===== src/rtl/dmem_arbiter.sv =====
// dmem_arbiter: two-port arbiter in front of a single-ported data SRAM.
// Port 0 is the CPU load/store unit, port 1 the program loader / debug port.
// One access is in flight at a time and takes three cycles (IDLE, ACCESS, RESP).
//
// Handshake (both requester ports): the requester raises pN_req with a stable
// command and holds it until it sees pN_gnt. pN_gnt is a one-cycle pulse that
// marks the cycle the SRAM is driven; pN_done is a one-cycle pulse on the
// following cycle, qualifying pN_rdata and pN_err. A req still high in the
// IDLE cycle after done is a fresh request. req is only sampled in IDLE.
module dmem_arbiter #(
   parameter int ADDR_W    = 32,
   parameter int MEM_BYTES = 65536,
   parameter int FIXED_PRI = 0
) (
   input  logic              clk,
   input  logic              rst,
   // port 0
   input  logic              p0_req,
   input  logic              p0_we,
   input  logic [ADDR_W-1:0] p0_addr,
   input  logic [31:0]       p0_wdata,
   input  logic [3:0]        p0_wstrb,
   output logic              p0_gnt,
   output logic              p0_done,
   output logic [31:0]       p0_rdata,
   output logic              p0_err,
   // port 1
   input  logic              p1_req,
   input  logic              p1_we,
   input  logic [ADDR_W-1:0] p1_addr,
   input  logic [31:0]       p1_wdata,
   input  logic [3:0]        p1_wstrb,
   output logic              p1_gnt,
   output logic              p1_done,
   output logic [31:0]       p1_rdata,
   output logic              p1_err,
   // SRAM
   output logic              mem_cs,
   output logic [3:0]        mem_we,
   output logic [ADDR_W-3:0] mem_addr,
   output logic [31:0]       mem_wdata,
   input  logic [31:0]       mem_rdata,
   // debug: current FSM state (0 IDLE, 1 ACCESS, 2 RESP)
   output logic [1:0]        dbg_state
);

   typedef enum logic [1:0] {
      IDLE   = 2'd0,
      ACCESS = 2'd1,
      RESP   = 2'd2
   } state_t;

   // One bit wider than the address so MEM_BYTES == 2**ADDR_W is still representable.
   localparam logic [ADDR_W:0] MEM_LIMIT = (ADDR_W+1)'(MEM_BYTES);

   state_t            state_q, state_d;
   logic              owner_q, owner_d;   // port that owns the access in flight
   logic              pri_q,   pri_d;     // port favoured on the next tie
   logic              we_q,    we_d;
   logic [ADDR_W-1:0] addr_q,  addr_d;
   logic [31:0]       wdata_q, wdata_d;
   logic [3:0]        wstrb_q, wstrb_d;

   logic              winner;
   logic              in_range;

   assign in_range  = ({1'b0, addr_q} < MEM_LIMIT);
   assign dbg_state = state_q;

   // State and latched command registers; reset aborts any access in flight.
   always_ff @(posedge clk or negedge rst) begin
      if (!rst) begin
         state_q <= IDLE;
         owner_q <= 1'b0;
         pri_q   <= 1'b0;
         we_q    <= 1'b0;
         addr_q  <= '0;
         wdata_q <= '0;
         wstrb_q <= '0;
      end else begin
         state_q <= state_d;
         owner_q <= owner_d;
         pri_q   <= pri_d;
         we_q    <= we_d;
         addr_q  <= addr_d;
         wdata_q <= wdata_d;
         wstrb_q <= wstrb_d;
      end
   end

   // Next-state, arbitration and all outputs; every output is zero in IDLE.
   always_comb begin
      state_d   = state_q;
      owner_d   = owner_q;
      pri_d     = pri_q;
      we_d      = we_q;
      addr_d    = addr_q;
      wdata_d   = wdata_q;
      wstrb_d   = wstrb_q;
      winner    = 1'b0;
      p0_gnt    = 1'b0;
      p1_gnt    = 1'b0;
      p0_done   = 1'b0;
      p1_done   = 1'b0;
      p0_rdata  = '0;
      p1_rdata  = '0;
      p0_err    = 1'b0;
      p1_err    = 1'b0;
      mem_cs    = 1'b0;
      mem_we    = '0;
      mem_addr  = '0;
      mem_wdata = '0;

      case (state_q)
         IDLE: begin
            if (p0_req || p1_req) begin
               if (FIXED_PRI != 0) begin
                  winner = !p0_req;
               end else if (p0_req && p1_req) begin
                  winner = pri_q;
               end else begin
                  winner = p1_req;
               end
               owner_d = winner;
               we_d    = winner ? p1_we    : p0_we;
               addr_d  = winner ? p1_addr  : p0_addr;
               wdata_d = winner ? p1_wdata : p0_wdata;
               wstrb_d = winner ? p1_wstrb : p0_wstrb;
               state_d = ACCESS;
            end
         end

         ACCESS: begin
            p0_gnt    = !owner_q;
            p1_gnt    = owner_q;
            // Out-of-range accesses are still granted but never reach the SRAM.
            mem_cs    = in_range;
            mem_we    = (in_range && we_q) ? wstrb_q : 4'b0000;
            mem_addr  = addr_q[ADDR_W-1:2];
            mem_wdata = wdata_q;
            pri_d     = !owner_q;
            state_d   = RESP;
         end

         RESP: begin
            p0_done  = !owner_q;
            p1_done  = owner_q;
            p0_rdata = (!owner_q && in_range) ? mem_rdata : 32'h0;
            p1_rdata = ( owner_q && in_range) ? mem_rdata : 32'h0;
            p0_err   = !owner_q && !in_range;
            p1_err   =  owner_q && !in_range;
            state_d  = IDLE;
         end

         default: begin
            state_d = IDLE;
         end
      endcase
   end

endmodule

===== config.mk =====
export PLATFORM = asap7
export DESIGN_NAME = dmem_arbiter
export DESIGN_NICKNAME = d
export VERILOG_FILES = /design/src/rtl/dmem_arbiter.sv
export SDC_FILE = /design/constraint.sdc
export NUM_CORES = 1
export LEC_CHECK = 0
export BUFFER_PORTS_ARGS = -buffer_cell BUFx4_ASAP7_75t_R
export CAP_MARGIN = 15
export CORE_MARGIN = 1.2
export CORE_UTILIZATION = 40
export CORNER = TC
export DETAILED_ROUTE_END_ITERATION = 6
export PLACE_DENSITY_LB_ADDON = 0.2
export SKIP_CTS_REPAIR_TIMING = 1
export SLEW_MARGIN = 20
export SYNTH_ARGS = -nofsm -noshare
export SYNTH_HDL_FRONTEND = slang
export SYNTH_SLANG_ARGS = --single-unit

===== constraint.sdc =====
# times in ps, capacitances in fF
create_clock -name clk -period 320 [get_ports clk]
set_input_delay 64 -clock clk [delete_from_list [all_inputs] [get_ports clk]]
set_output_delay 64 -clock clk [all_outputs]
set_load 5 [all_outputs]

Word-level counts from Yosys, hierarchy flattened
Cells that the tools add are included.
{ "classes": {"order_cmp": 1, "eq_ne": 3, "n_reduce_logical": 11, "mux": 24} }
{ "ops": {"columns": ["cell", "count"], "rows": [
  ["$mux W32", 7],
  ["$lt A32 B17 Y1 const B", 1],
  ["$mux W30", 1],
  ["$mux W4", 3],
  ["$mux W1", 11],
  ["$logic_and A1 B1 Y1", 6],
  ["$pmux W2 S2", 1],
  ["$eq A2 B1 Y1 const B", 1],
  ["$eq A2 B2 Y1 const B", 1],
  ["$logic_not A1 Y1", 2],
  ["$logic_not A2 Y1", 1],
  ["$mux W2", 1],
  ["$ne A2 B2 Y1 const B", 1],
  ["$reduce_and A2 Y1", 1],
  ["$logic_or A1 B1 Y1", 1]
]} }
{ "totals": {"inputBits": 174, "elab_cells": 46, "out_inout_bits": 139, "reg_bits": 73} }

Logic depth before layout (Yosys ltp)
Gate-level depths: netlist (run 1).
{ "depth": {"ltp_word": 5, "depth_mapped": 9, "mapped_depth_nobuf": 5} }

Worst setup path after synthesis (run 1)
Ideal clock, no wire load.
{ "synth_path": {"kind": "register to output", "from": "reg addr_q[26]", "to": "out p1_rdata[28]", "arrival_ps": 231.0, "stages_incl_launch_ff": 6, "n_path_buf": 2, "path_slack_ps": 25.0, "required_time_ps": 256.0, "path_cell_list": "DFFASRHQNx1 AND4x1 AND4x1 BUFx3 BUFx3 AND4x1"} }
{ "synth_between": {"elab_chain_len": 4} }
{ "synth_rtl": {"columns": ["element", "line_no", "rtl"], "rows": [
  ["from (decl)", "60", "logic [ADDR_W-1:0] addr_q, addr_d;"],
  ["from (signal assigned)", "85", "addr_q <= addr_d;"],
  ["$lt A32 B17 Y1", "67", "assign in_range = ({1'b0, addr_q} < MEM_LIMIT);"],
  ["$logic_and A1 B1 Y1", "149", "p1_rdata = ( owner_q && in_range) ? mem_rdata : 32'h0;"],
  ["$mux W32", "149", null],
  ["$mux W32", "114", "case (state_q)"],
  ["to (decl)", "35", "output logic [31:0] p1_rdata,"]
]} }
No other way between the ends.

Worst setup path after layout (run 1)
{ "layout_path": {"from": "reg addr_q[28]", "to": "out p1_rdata[6]"} }
Same word-level chain as after synthesis.

==> metrics.md, run 1 <==
| Metric | Value |
|---|---|
| CTS Buf Count | `9` |
| WHS | `approximately 12 ps` |
| Nets | `1184` |
| Worst min-delay path class | `in -> async` |
| Pin slew with the least headroom to its limit | `roughly 230 ps` |
| Worst EP required | `around 260 ps` |
| Primary FF master, synth | `DFFASRHQNx1` |
| Layout Utilization | `between 60% and 70%` |
| Outcome | `complete, but fails checks` |
| Core Area | `193 µm²` |
| Design Area, Final | `129 µm²` |
| Worst path cell trace | `AND4x1, AND4x2, BUFx10, AND4x1, BUFx4` |
| Hold Fails Final Rpt | `0` |
| Mapped Avg Cell Area | `0.124 µm²` |
| Fmax | `about 2.6 GHz` |
| Share of cells above drive strength 1 | `between 50% and 60%` |
| Setup CP Type | `reg -> out` |
| Clock share of power | `around 7.7%` |
| Row Count | `51` |
| I/O pin total | `between 300 and 400` |
| Clock slew seen by the registers of the worst setup and hold paths | `roughly 25 ps` |
| Failing checks | `negative setup slack` |
| Yosys warns | `1` |
| Pleak | `between 100 and 150 nW` |
| Cell Int Power | `approximately 1.4 mW` |
| TritonCTS Sinks | `slightly above 70` |
| Crit-path max FO | `21` |
| Remaining global-route overflow | `0` |
| Worst EP arrival | `roughly 310 ps` |
| Post-synth top area share | `33.8%` |
| Storage cell area | `between 20 and 30 µm²` |
| First-pass GRT wire length | `3500 µm` |
| CP max stage delay | `between 60 and 70 ps` |
| Die height | `approximately 17 µm` |
| Synthesis-stage register bit count | `slightly above 70` |
| Worst reg2reg path depth | `7` |
| Worst VDD drop | `about 8.0 mV` |
| Synth top cells by count | `DFFASRHQNx1, INVx1, AND4x1, NAND2x1, AO21x1` |
| CP Capture Type | `primary output` |
| Worst Setup Start Kind | `register` |
| Switching power total | `1.15 mW` |
| Filler Cells Inserted | `between 1000 and 1500` |
| Residual DRC count | `0` |
| Switching fraction of total power | `45.5%` |
| Final Cycle Share | `118%` |
| 1st-pass router iterations | `4` |
| Final min period | `approximately 380 ps` |
| Most used cell, CP | `AND4x1` |
| Multi-input gate area | `~47 µm²` |
| Seq pwr share | `between 20% and 30%` |
| Worst relative slew slack | `between 20% and 30%` |
| DR WL/cell | `around 2.2 µm` |
| ANT nets after route | `0` |
| PwrDens | `a little under 20000 nW/µm²` |
| Area growth, synth to finish | `62.0%` |
| Largest cells by area after synthesis | `DFFASRHQNx1, AOI22x1, AND4x1` |
| DP Area | `approximately 110 µm²` |
| Setup slack after layout | `-58.9 ps` |
| RR Startpoint | `dbg_state[0]$_DFFE_PN0P_` |
| Post-Synthesis Cells | `roughly 640` |
| RSZ-0062 raised after global routing | `true` |
| Worst skew pair latency | `63 ps` |
| Crit path to | `p1_rdata[6]` |
| Max Cap Violations | `0` |
| Vias | `7501` |
| TritonCTS clock tree | `built` |
| Root Driver | `BUFx4` |
| Async set-reset flop share out of synthesis | `100%` |
| Count of different cell masters after synthesis | `23` |
| Diodes inserted | `0` |
| Count leader, synth | `DFFASRHQNx1` |
| Clock buffer depth | `2` |
| Setup TNS | `-5235 ps` |
| Skew final | `3.04 ps` |
| Comb pwr share | `between 60 and 70%` |
| Final setup fails | `around 130` |
| Die Wd | `16.5 µm` |
| Dpl hpwl | `1730 µm` |
| Reg2Reg Setup Slack | `~36 ps` |
| Initial core utilization | `about two fifths` |
| Largest area contributor in the netlist | `DFFASRHQNx1` |
| Largest net degree at the start of global routing | `97` |
| Die ar. | `about 270 µm²` |
| Max H-tree Level | `3` |
| Gp weighted congestion | `around 0.56` |
| Critical path startpoint | `addr_q[28]$_DFFE_PN0P_` |
| Slew Limit Fails | `0` |
| Vias in the first global route | `just under 7000` |
| FF-to-FF End | `wdata_q[27]$_DFFE_PN0P_` |
| Placement Setup Slack | `around 10 ps` |
| Port Buf Inserts | `just over 300` |
| Final WL | `between 2000 and 2500 µm` |
| Detailed Route Iter0 Violations | `roughly 140` |
| Sequential-to-total area share from yosys stat | `about 34%` |
| CP max stage cell | `DFFASRHQNx1` |
| Mapped Area | `roughly 80 µm²` |
| GRT Util Overall | `10.1%` |
| Number of vias per cell | `between 6 and 7` |
## layout by cell type, fill, tap and decap left out, types with 2 or more instances in the layout
cell type,synthesis,layout
AND2x2,3,2
AND4x1,69,68
DFFASRHQNx1,71,71
NAND2x1,69,69
BUFx6f,3,123
NOR2x2,0,61
INVx4,1,3
NOR2x1,66,5
TIEHIx1,1,71
BUFx4f,1,2
INVx2,2,2
AND2x4,1,2
AO21x1,68,68
BUFx12f,2,8
BUFx10,0,5
AOI22x1,67,67
BUFx3,11,26
AND3x1,8,8
BUFx16f,0,2
BUFx4,0,205
OA21x2,67,67
INVx1,70,70
## registers in the layout (all words and copies together), names as in the netlist
name / cells
wdata_q: 32
addr_q: 30
wstrb_q: 4
dbg_state: 2
owner_q: 1
pri_q: 1
we_q: 1
## power by group through the flow
stage	registers, mW	logic [mW]	clock network (mW)
after floorplan	0.596	1.01	0
after global placement	0.598	1.37	0
after detailed placement	0.601	1.37	0
after CTS	0.592	1.37	0.197
after global routing	0.634	1.77	0.205
final	0.623	1.70	0.195
## critical path: cells and delay by family, from the launching register on
kind | cells | cell delay (ps)
flops | 1 | 63
simple gates | 3 | 120
buf+inv | 2 | 65
## layout make-up
cell class              count  share of cell area (%)
clock buffers              13                    1.22
repair buffers            361                    34.0
multi-input cells         423                    36.4
flip-flops and latches     71                    20.9
inverters                  73                    2.53
tie cells                  71                    2.41
well taps                 102                    2.31
clock inverters             3                   0.215
## routing by layer
layer	global-route usage [%]	wire length [µm]
M2	21.3	834
M3	17.9	1100
M4	5.97	363
M5	5.21	202
M6	0	0
M7	0	0
## metrics by stage
| step | std cells | power, mW |
|---|---|---|
| 6_report | 1117 | 2.52 |
| 2_1_floorplan | 712 | 1.61 |
| 5_1_grt | 1117 | 2.61 |
| 3_3_place_gp | 1083 | 1.97 |
| 3_5_place_dp | 1083 | 1.97 |
| 4_1_cts | 1099 | 2.16 |
## worst min path at each step
stage                                start                      to  slack, ps  depth (start not counted)
floorplan                              rst  addr_q[10]$_DFFE_PN0P_         43                          0
global placement    wstrb_q[0]$_DFFE_PN0P_  wstrb_q[0]$_DFFE_PN0P_         58                          1
detailed placement  wstrb_q[0]$_DFFE_PN0P_  wstrb_q[0]$_DFFE_PN0P_         58                          1
CTS                                    rst  wdata_q[1]$_DFFE_PN0P_         27                          1
global route                           rst  wdata_q[1]$_DFFE_PN0P_         15                          1
finish                                 rst  wdata_q[1]$_DFFE_PN0P_         12                          1
## logic make-up (layout without fill, tap and decap cells)
logic type             count (synthesis)  in the layout  share of synthesized area, %
other                                  1             71                        0.0549
AOI/OAI and AO/OA                    204            204                          28.6
DFF                                   71             71                          33.8
buffers and inverters                147            450                          11.9
and+or+nand+nor                      219            219                          25.6
Power figures use the tool's default switching activity.
==> inputs of run 2 (changes only) <==
--- a/config.mk
+++ b/config.mk
@@ -5,13 +5,14 @@
 export SDC_FILE = /design/constraint.sdc
 export NUM_CORES = 1
 export LEC_CHECK = 0
+export ABC_AREA = 1
 export BUFFER_PORTS_ARGS = -buffer_cell BUFx4_ASAP7_75t_R
 export CAP_MARGIN = 15
 export CORE_MARGIN = 1.2
 export CORE_UTILIZATION = 40
 export CORNER = TC
 export DETAILED_ROUTE_END_ITERATION = 6
-export PLACE_DENSITY_LB_ADDON = 0.2
+export PLACE_DENSITY = 0.72
 export SKIP_CTS_REPAIR_TIMING = 1
 export SLEW_MARGIN = 20
 export SYNTH_ARGS = -nofsm -noshare
==> metrics.md, run 2 <==
| Metric | Value |
|---|---|
| Post-synth top area share | `34.9% (+1.1 points)` |
| Yosys warns | `1 (unchanged)` |
| Share of cells above drive strength 1 | `50.1% (-0.63 points)` |
| Placement Setup Slack | `4.49 ps (-5.64 ps)` |
| Root Driver | `BUFx4` |
| Number of vias per cell | `6.49 (-3.4%)` |
| Final min period | `381 ps (+1.67 ps)` |
| Die ar. | `265 µm² (-2.7%)` |
| Max reg flops | `32 (unchanged)` |
| Async set-reset flop share out of synthesis | `100% (unchanged)` |
| GRT Util Overall | `10.3% (+0.16 points)` |
| Mapped Avg Cell Area | `0.138 µm² (+11%)` |
| Slew Limit Fails | `0 (unchanged)` |
| Mapped Area | `77.1 µm² (-3.1%)` |
| RSZ-0062 raised after global routing | `true` |
| Setup slack after layout | `-60.6 ps (-1.67 ps)` |
| Largest net degree at the start of global routing | `82 (-15%)` |
| Commonest non-fill, non-tap cell in the layout | `BUFx4` |
| Detailed Route Iter0 Violations | `122 (-11%)` |
| Commonest cells after routing, fill and taps aside | `BUFx4, NOR2x1, BUFx6f, NOR2x2` |
| CTS Buf Count | `9 (unchanged)` |
| Final WL | `2430 µm (-2.6%)` |
| TritonCTS Sinks | `71 (unchanged)` |
| Worst Setup Start Kind | `register` |
| Worst path cell trace | `NAND2x1, NOR2x2, NAND2x2, NOR2x2, NAND2x2, BUFx10, NOR2x1, BUFx4` |
| Dpl hpwl | `1790 µm (+3.0%)` |
| Max H-tree Level | `3 (unchanged)` |
| Dpl cells | `1022 (-5.6%)` |
| CP Capture Type | `primary output` |
| Die Wd | `16.3 µm (-1.4%)` |
| 1st-pass router iterations | `4 (unchanged)` |
| Worst min-delay path class | `in -> reg` |
| PwrDens | `18200 nW/µm² (-6.9%)` |
| Clock slew seen by the registers of the worst setup and hold paths | `23 ps (-2 ps)` |
| Port Buf Inserts | `308 (unchanged)` |
| Setup CP Type | `reg -> out` |
| CP max stage cell | `DFFASRHQNx1` |
| Primary FF master, synth | `DFFASRHQNx1` |
| Final Cycle Share | `119% (+0.52 points)` |
| Area growth, synth to finish | `65.3%` |
| Count of different cell masters after synthesis | `23 (unchanged)` |
| Residual DRC count | `0 (unchanged)` |
| Sequential-to-total area share from yosys stat | `34.9% (+1.1 points)` |
| Failing checks | `negative setup slack` |
| Nets | `1132 (-4.4%)` |
| Largest cells by area after synthesis | `DFFASRHQNx1, NOR2x1, OAI22x1` |
| Crit-path max FO | `19 (-9.5%)` |
| Row Count | `50 (-2.0%)` |
| M2 wire length | `760 µm (-8.9%)` |
| Largest registers | `wdata_q x32, addr_q x30, wstrb_q x4` |
| Die height | `16.3 µm (-1.4%)` |
| Largest area contributor in the netlist | `DFFASRHQNx1` |
| Worst EP arrival | `317 ps (+2 ps)` |
| WHS | `26.2 ps (+14.3 ps)` |
| Outcome | `complete, but fails checks` |
| Pleak | `124 nW (-4.4%)` |
| CP delay by family, top | `simple AND/OR/NAND/NOR gates` |
| I/O pin total | `313 (unchanged)` |
| M3 Wirelength | `1080 µm (-2.0%)` |
| Fmax | `2.63 GHz (-0.44%)` |
| Synth top cells by count | `NOR2x1, DFFASRHQNx1, OAI21x1, OAI22x1, INVx1` |
| Final std cells w/o fill | `1060 (-5.1%)` |
| Initial core utilization | `41.3% (+0.14 points)` |
| ANT nets after route | `0 (unchanged)` |
| CP max stage delay | `66 ps (+4 ps)` |
| Worst relative slew slack | `41.0% (+12 points)` |
| First-pass GRT wire length | `3470 µm (-0.91%)` |
| Clock buffer depth | `2 (unchanged)` |
| Top reg by flops | `wdata_q` |
| TritonCTS clock tree | `built` |
| Post-Synthesis Cells | `560 (-13%)` |
| Routed wl M4 | `407 µm (+12%)` |
| Diodes inserted | `0 (unchanged)` |
| Vias in the first global route | `6618 (-1.6%)` |
| Gp weighted congestion | `0.547 (-2.5%)` |
| Pin slew with the least headroom to its limit | `189 ps (-36.9 ps)` |
| Worst skew pair latency | `61 ps (-2 ps)` |
| WP buf/inv | `2 (unchanged)` |
| Count leader, synth | `NOR2x1` |
| Core Area | `187 µm² (-3.5%)` |
| Remaining global-route overflow | `0 (unchanged)` |
| Total power | `2.32 mW (-8.0%)` |
| DR WL/cell | `2.30 µm (+2.6%)` |
| Worst EP required | `256 ps (about the same)` |
| Hold Fails Final Rpt | `0 (unchanged)` |
| Synthesis-stage register bit count | `71 (unchanged)` |
| Skew final | `2.83 ps (-0.210 ps)` |
| Vias | `6879 (-8.3%)` |
| Max Cap Violations | `0 (unchanged)` |
| Final setup fails | `131 (-1.5%)` |
| Worst VDD drop | `10.3 mV (+28%)` |
-- run 2: worst register-to-register path: stages (launching register included) --
cell and delay (ps):
DFFASRHQNx1 71, BUFx10 39, NAND2x1 21, AOI21x1 25, BUFx3 27, BUFx24 29
OAI21x1 62, OAI22x1 16
-- run 2: cells by family after synthesis --
group                  synth area share (%)
DFF                                    34.9
buffers and inverters                  10.0
AOI/OAI and AO/OA                      23.6
and+or+nand+nor                        31.5
other                                0.0567
-- run 2: worst paths after layout --
path	from	end	slack (ps)	cells past startpoint
worst max-delay path	addr_q[16]$_DFFE_PN0P_	p1_rdata[12]	-61	8
worst min-delay path	p1_wdata[2]	wdata_q[2]$_DFFE_PN0P_	26	3
worst max register to register	dbg_state[1]$_DFFE_PN0P_	wdata_q[14]$_DFFE_PN0P_	11	7
worst min register to register	wstrb_q[0]$_DFFE_PN0P_	wstrb_q[0]$_DFFE_PN0P_	57	1
max in group asynchronous	rst	addr_q[22]$_DFFE_PN0P_	239	1
min in group asynchronous	rst	addr_q[2]$_DFFE_PN0P_	31	1
-- run 2: per-stage QoR --
stage | TNS (ps) | area, µm² | util, %
after floorplan | 0 | 80.2 | -
after global placement | 0 | 113 | 60.6
after detailed placement | 0 | 113 | 60.6
after CTS | -6450 | 115 | 61.4
after global routing | -6675 | 128 | 68.3
final | -4764 | 128 | 68.3
-- run 2: power breakdown --
part           switching [mW]  internal [mW]
clock network          0.0878         0.0901
logic                   0.822          0.714
registers               0.146          0.460
total                    1.06           1.26
-- run 2: cell type report --
class                      instances  area, µm²
tie                               71       3.11
clock buffer                      13       1.57
tap                              100       2.92
sequential                        71       26.9
multi-input combinational        398       46.0
fill                             926       59.1
timing repair buffer             366       45.1
inverter                          41       1.94
-- run 2: layer usage --
metal	track usage (%)	up-vias
M7	0	-
M6	0	0
M5	5.41	2
M4	6.95	143
M3	18.1	553
M2	20.8	3624
M1	-	2557
==> inputs of run 3 (changes only) <==
==> constraint.sdc (replaced) <==
# times in ps, capacitances in fF
create_clock -name clk -period 320 [get_ports clk]
set_input_delay 64 -clock clk [delete_from_list [all_inputs] [get_ports clk]]
set_output_delay 64 -clock clk [all_outputs]
set_load 1 [all_outputs]
==> metrics.md, run 3 (synthesis gave the netlist of run 2 again) <==
| Metric | Value |
|---|---|
| Final Cycle Share | `118% (-0.51 points)` |
| First-pass GRT wire length | `3470 µm (about the same)` |
| Worst relative slew slack | `39.2% (-1.7 points)` |
| Worst VDD drop | `8.86 mV (-14%)` |
| Commonest non-fill, non-tap cell in the layout | `BUFx4` |
| WHS | `23.7 ps (-2.42 ps)` |
| Initial core utilization | `41.3% (unchanged)` |
| Reg2Reg Setup Slack | `4 ps (-7 ps)` |
| Largest registers | `wdata_q x32, addr_q x30, wstrb_q x4` |
| Core Area | `187 µm² (unchanged)` |
| I/O pin total | `313 (unchanged)` |
| Dpl hpwl | `1790 µm (about the same)` |
| Setup slack after layout | `-58.9 ps (+1.65 ps)` |
| Total power | `2.20 mW (-5.3%)` |
| Pin slew with the least headroom to its limit | `194 ps (+5.55 ps)` |
| Area growth, synth to finish | `67.0%` |
| Outcome | `complete, but fails checks` |
| Row Count | `50 (unchanged)` |
| Vias in the first global route | `6540 (-1.2%)` |
| Multi-input gate area | `46.2 µm² (+0.51%)` |
| Largest net degree at the start of global routing | `77 (-6.1%)` |
| Skew final | `3.27 ps (+0.436 ps)` |
| 1st-pass router iterations | `3 (-1)` |
| Die Wd | `16.3 µm (unchanged)` |
| Slew Limit Fails | `0 (unchanged)` |
| Final setup fails | `130 (-0.76%)` |
| Seq pwr share | `27.5% (+1.4 points)` |
| Switching fraction of total power | `41.9% (-3.6 points)` |
| Port Buf Inserts | `308 (unchanged)` |
| Worst Setup Start Kind | `register` |
| Cell Int Power | `1.28 mW (+1.0%)` |
| Final std cells w/o fill | `1070 (+0.94%)` |
| Worst min-delay path class | `in -> reg` |
| Worst skew pair latency | `62 ps (about the same)` |
| DR WL/cell | `2.28 µm (-0.77%)` |
| Routed wl M4 | `408 µm (+0.25%)` |
| Final min period | `379 ps (-1.65 ps)` |
| Gp weighted congestion | `0.547 (-0.15%)` |
| DP Area | `113 µm² (about the same)` |
| TritonCTS Sinks | `71 (unchanged)` |
| Residual DRC count | `0 (unchanged)` |
| Setup CP Type | `reg -> out` |
| Root Driver | `BUFx4` |
| Crit-path max FO | `9 (-10)` |
| Clock slew seen by the registers of the worst setup and hold paths | `26 ps (+2 ps)` |
| Max H-tree Level | `3 (unchanged)` |
| Switching power total | `921 µW (-13%)` |
| Storage cell area | `26.9 µm² (unchanged)` |
| Commonest cells after routing, fill and taps aside | `BUFx4, NOR2x1, BUFx6f, NOR2x2` |
| Clock share of power | `9.4% (+1.7 points)` |
| Die ar. | `265 µm² (unchanged)` |
| Max reg flops | `32 (unchanged)` |
| Worst EP arrival | `315 ps (-2 ps)` |
| Share of cells above drive strength 1 | `51.0% (+0.93 points)` |
| ANT nets after route | `0 (unchanged)` |
| Pleak | `127 nW (+2.3%)` |
| Max Cap Violations | `0 (unchanged)` |
| CTS Buf Count | `9 (unchanged)` |
| Number of vias per cell | `6.40 (-1.4%)` |
| Clock buffer depth | `2 (unchanged)` |
| RSZ-0062 raised after global routing | `true` |
| Filler Cells Inserted | `931 (+0.54%)` |
| Vias | `6850 (-0.42%)` |
| Die height | `16.3 µm (unchanged)` |
| Dpl cells | `1022 (unchanged)` |
| Nets | `1139 (+0.62%)` |
| Remaining global-route overflow | `0 (unchanged)` |
| M2 wire length | `782 µm (+2.9%)` |
| Hold Fails Final Rpt | `0 (unchanged)` |
| GRT Util Overall | `10.3% (+0.025 points)` |
| Comb pwr share | `63.2% (-3.0 points)` |
| Fmax | `2.64 GHz (+0.43%)` |
| Failing checks | `negative setup slack` |
| M3 Wirelength | `1060 µm (-1.7%)` |
| Placement Setup Slack | `12.3 ps (+7.80 ps)` |
| Design Area, Final | `129 µm² (+1.0%)` |
| CP Capture Type | `primary output` |
| PwrDens | `17100 nW/µm² (-6.2%)` |
| TritonCTS clock tree | `built` |
| Worst EP required | `256 ps (about the same)` |
| Final WL | `2440 µm (+0.16%)` |
| Diodes inserted | `0 (unchanged)` |
| Top reg by flops | `wdata_q` |
| Detailed Route Iter0 Violations | `86 (-30%)` |
-- run 3: worst paths after layout --
check / startpoint / to / cells past startpoint
setup / recovery: addr_q[30]$_DFFE_PN0P_ / p1_rdata[4] / 8
min in group asynchronous: rst / addr_q[2]$_DFFE_PN0P_ / 1
hold reg to reg: wstrb_q[0]$_DFFE_PN0P_ / wstrb_q[0]$_DFFE_PN0P_ / 1
setup reg to reg: dbg_state[0]$_DFFE_PN0P_ / wdata_q[9]$_DFFE_PN0P_ / 7
hold / removal: p1_wdata[2] / wdata_q[2]$_DFFE_PN0P_ / 3
max in group asynchronous: rst / dbg_state[1]$_DFFE_PN0P_ / 1
-- run 3: per-layer routing --
metal  GRT usage [%]  share of wire, %
M5              5.53               7.7
M2              20.6                32
M6                 0                 0
M7                 0                 0
M3              17.8                43
M4              7.52                17
-- run 3: cell type report --
class,instances,share of cell area [%]
clock buffer,15,1.49
clock inverter,1,0.0566
inverter,41,1.52
multi-input combinational,398,35.9
sequential,71,20.9
tap,100,2.26
tie,71,2.41
timing repair buffer,373,35.5
-- run 3: critical path, stage by stage (launching register included) --
cell	delay [ps]
DFFASRHQNx1	65
NAND2x1	25
NOR2x2	17
NAND2x2	17
NOR2x2	22
NAND2x2	31
BUFx6f	31
NOR2x1	12
BUFx4	27
-- run 3: power groups by stage --
stage                     Sequential [mW]  Clock (mW)  Combinational, mW
after detailed placement            0.583           0               1.04
after global placement              0.581           0               1.03
after floorplan                     0.587           0              0.715
final                               0.603       0.206               1.39
after global routing                0.612       0.217               1.44
after CTS                           0.576       0.208               1.05
-- run 3: metrics by stage --
stage	utilization (%)	TNS, ps
floorplan	-	0
global placement	60.6	0
detailed placement	60.6	0
CTS	61.7	-5543
global route	69.0	-6571
finish	69.0	-4763
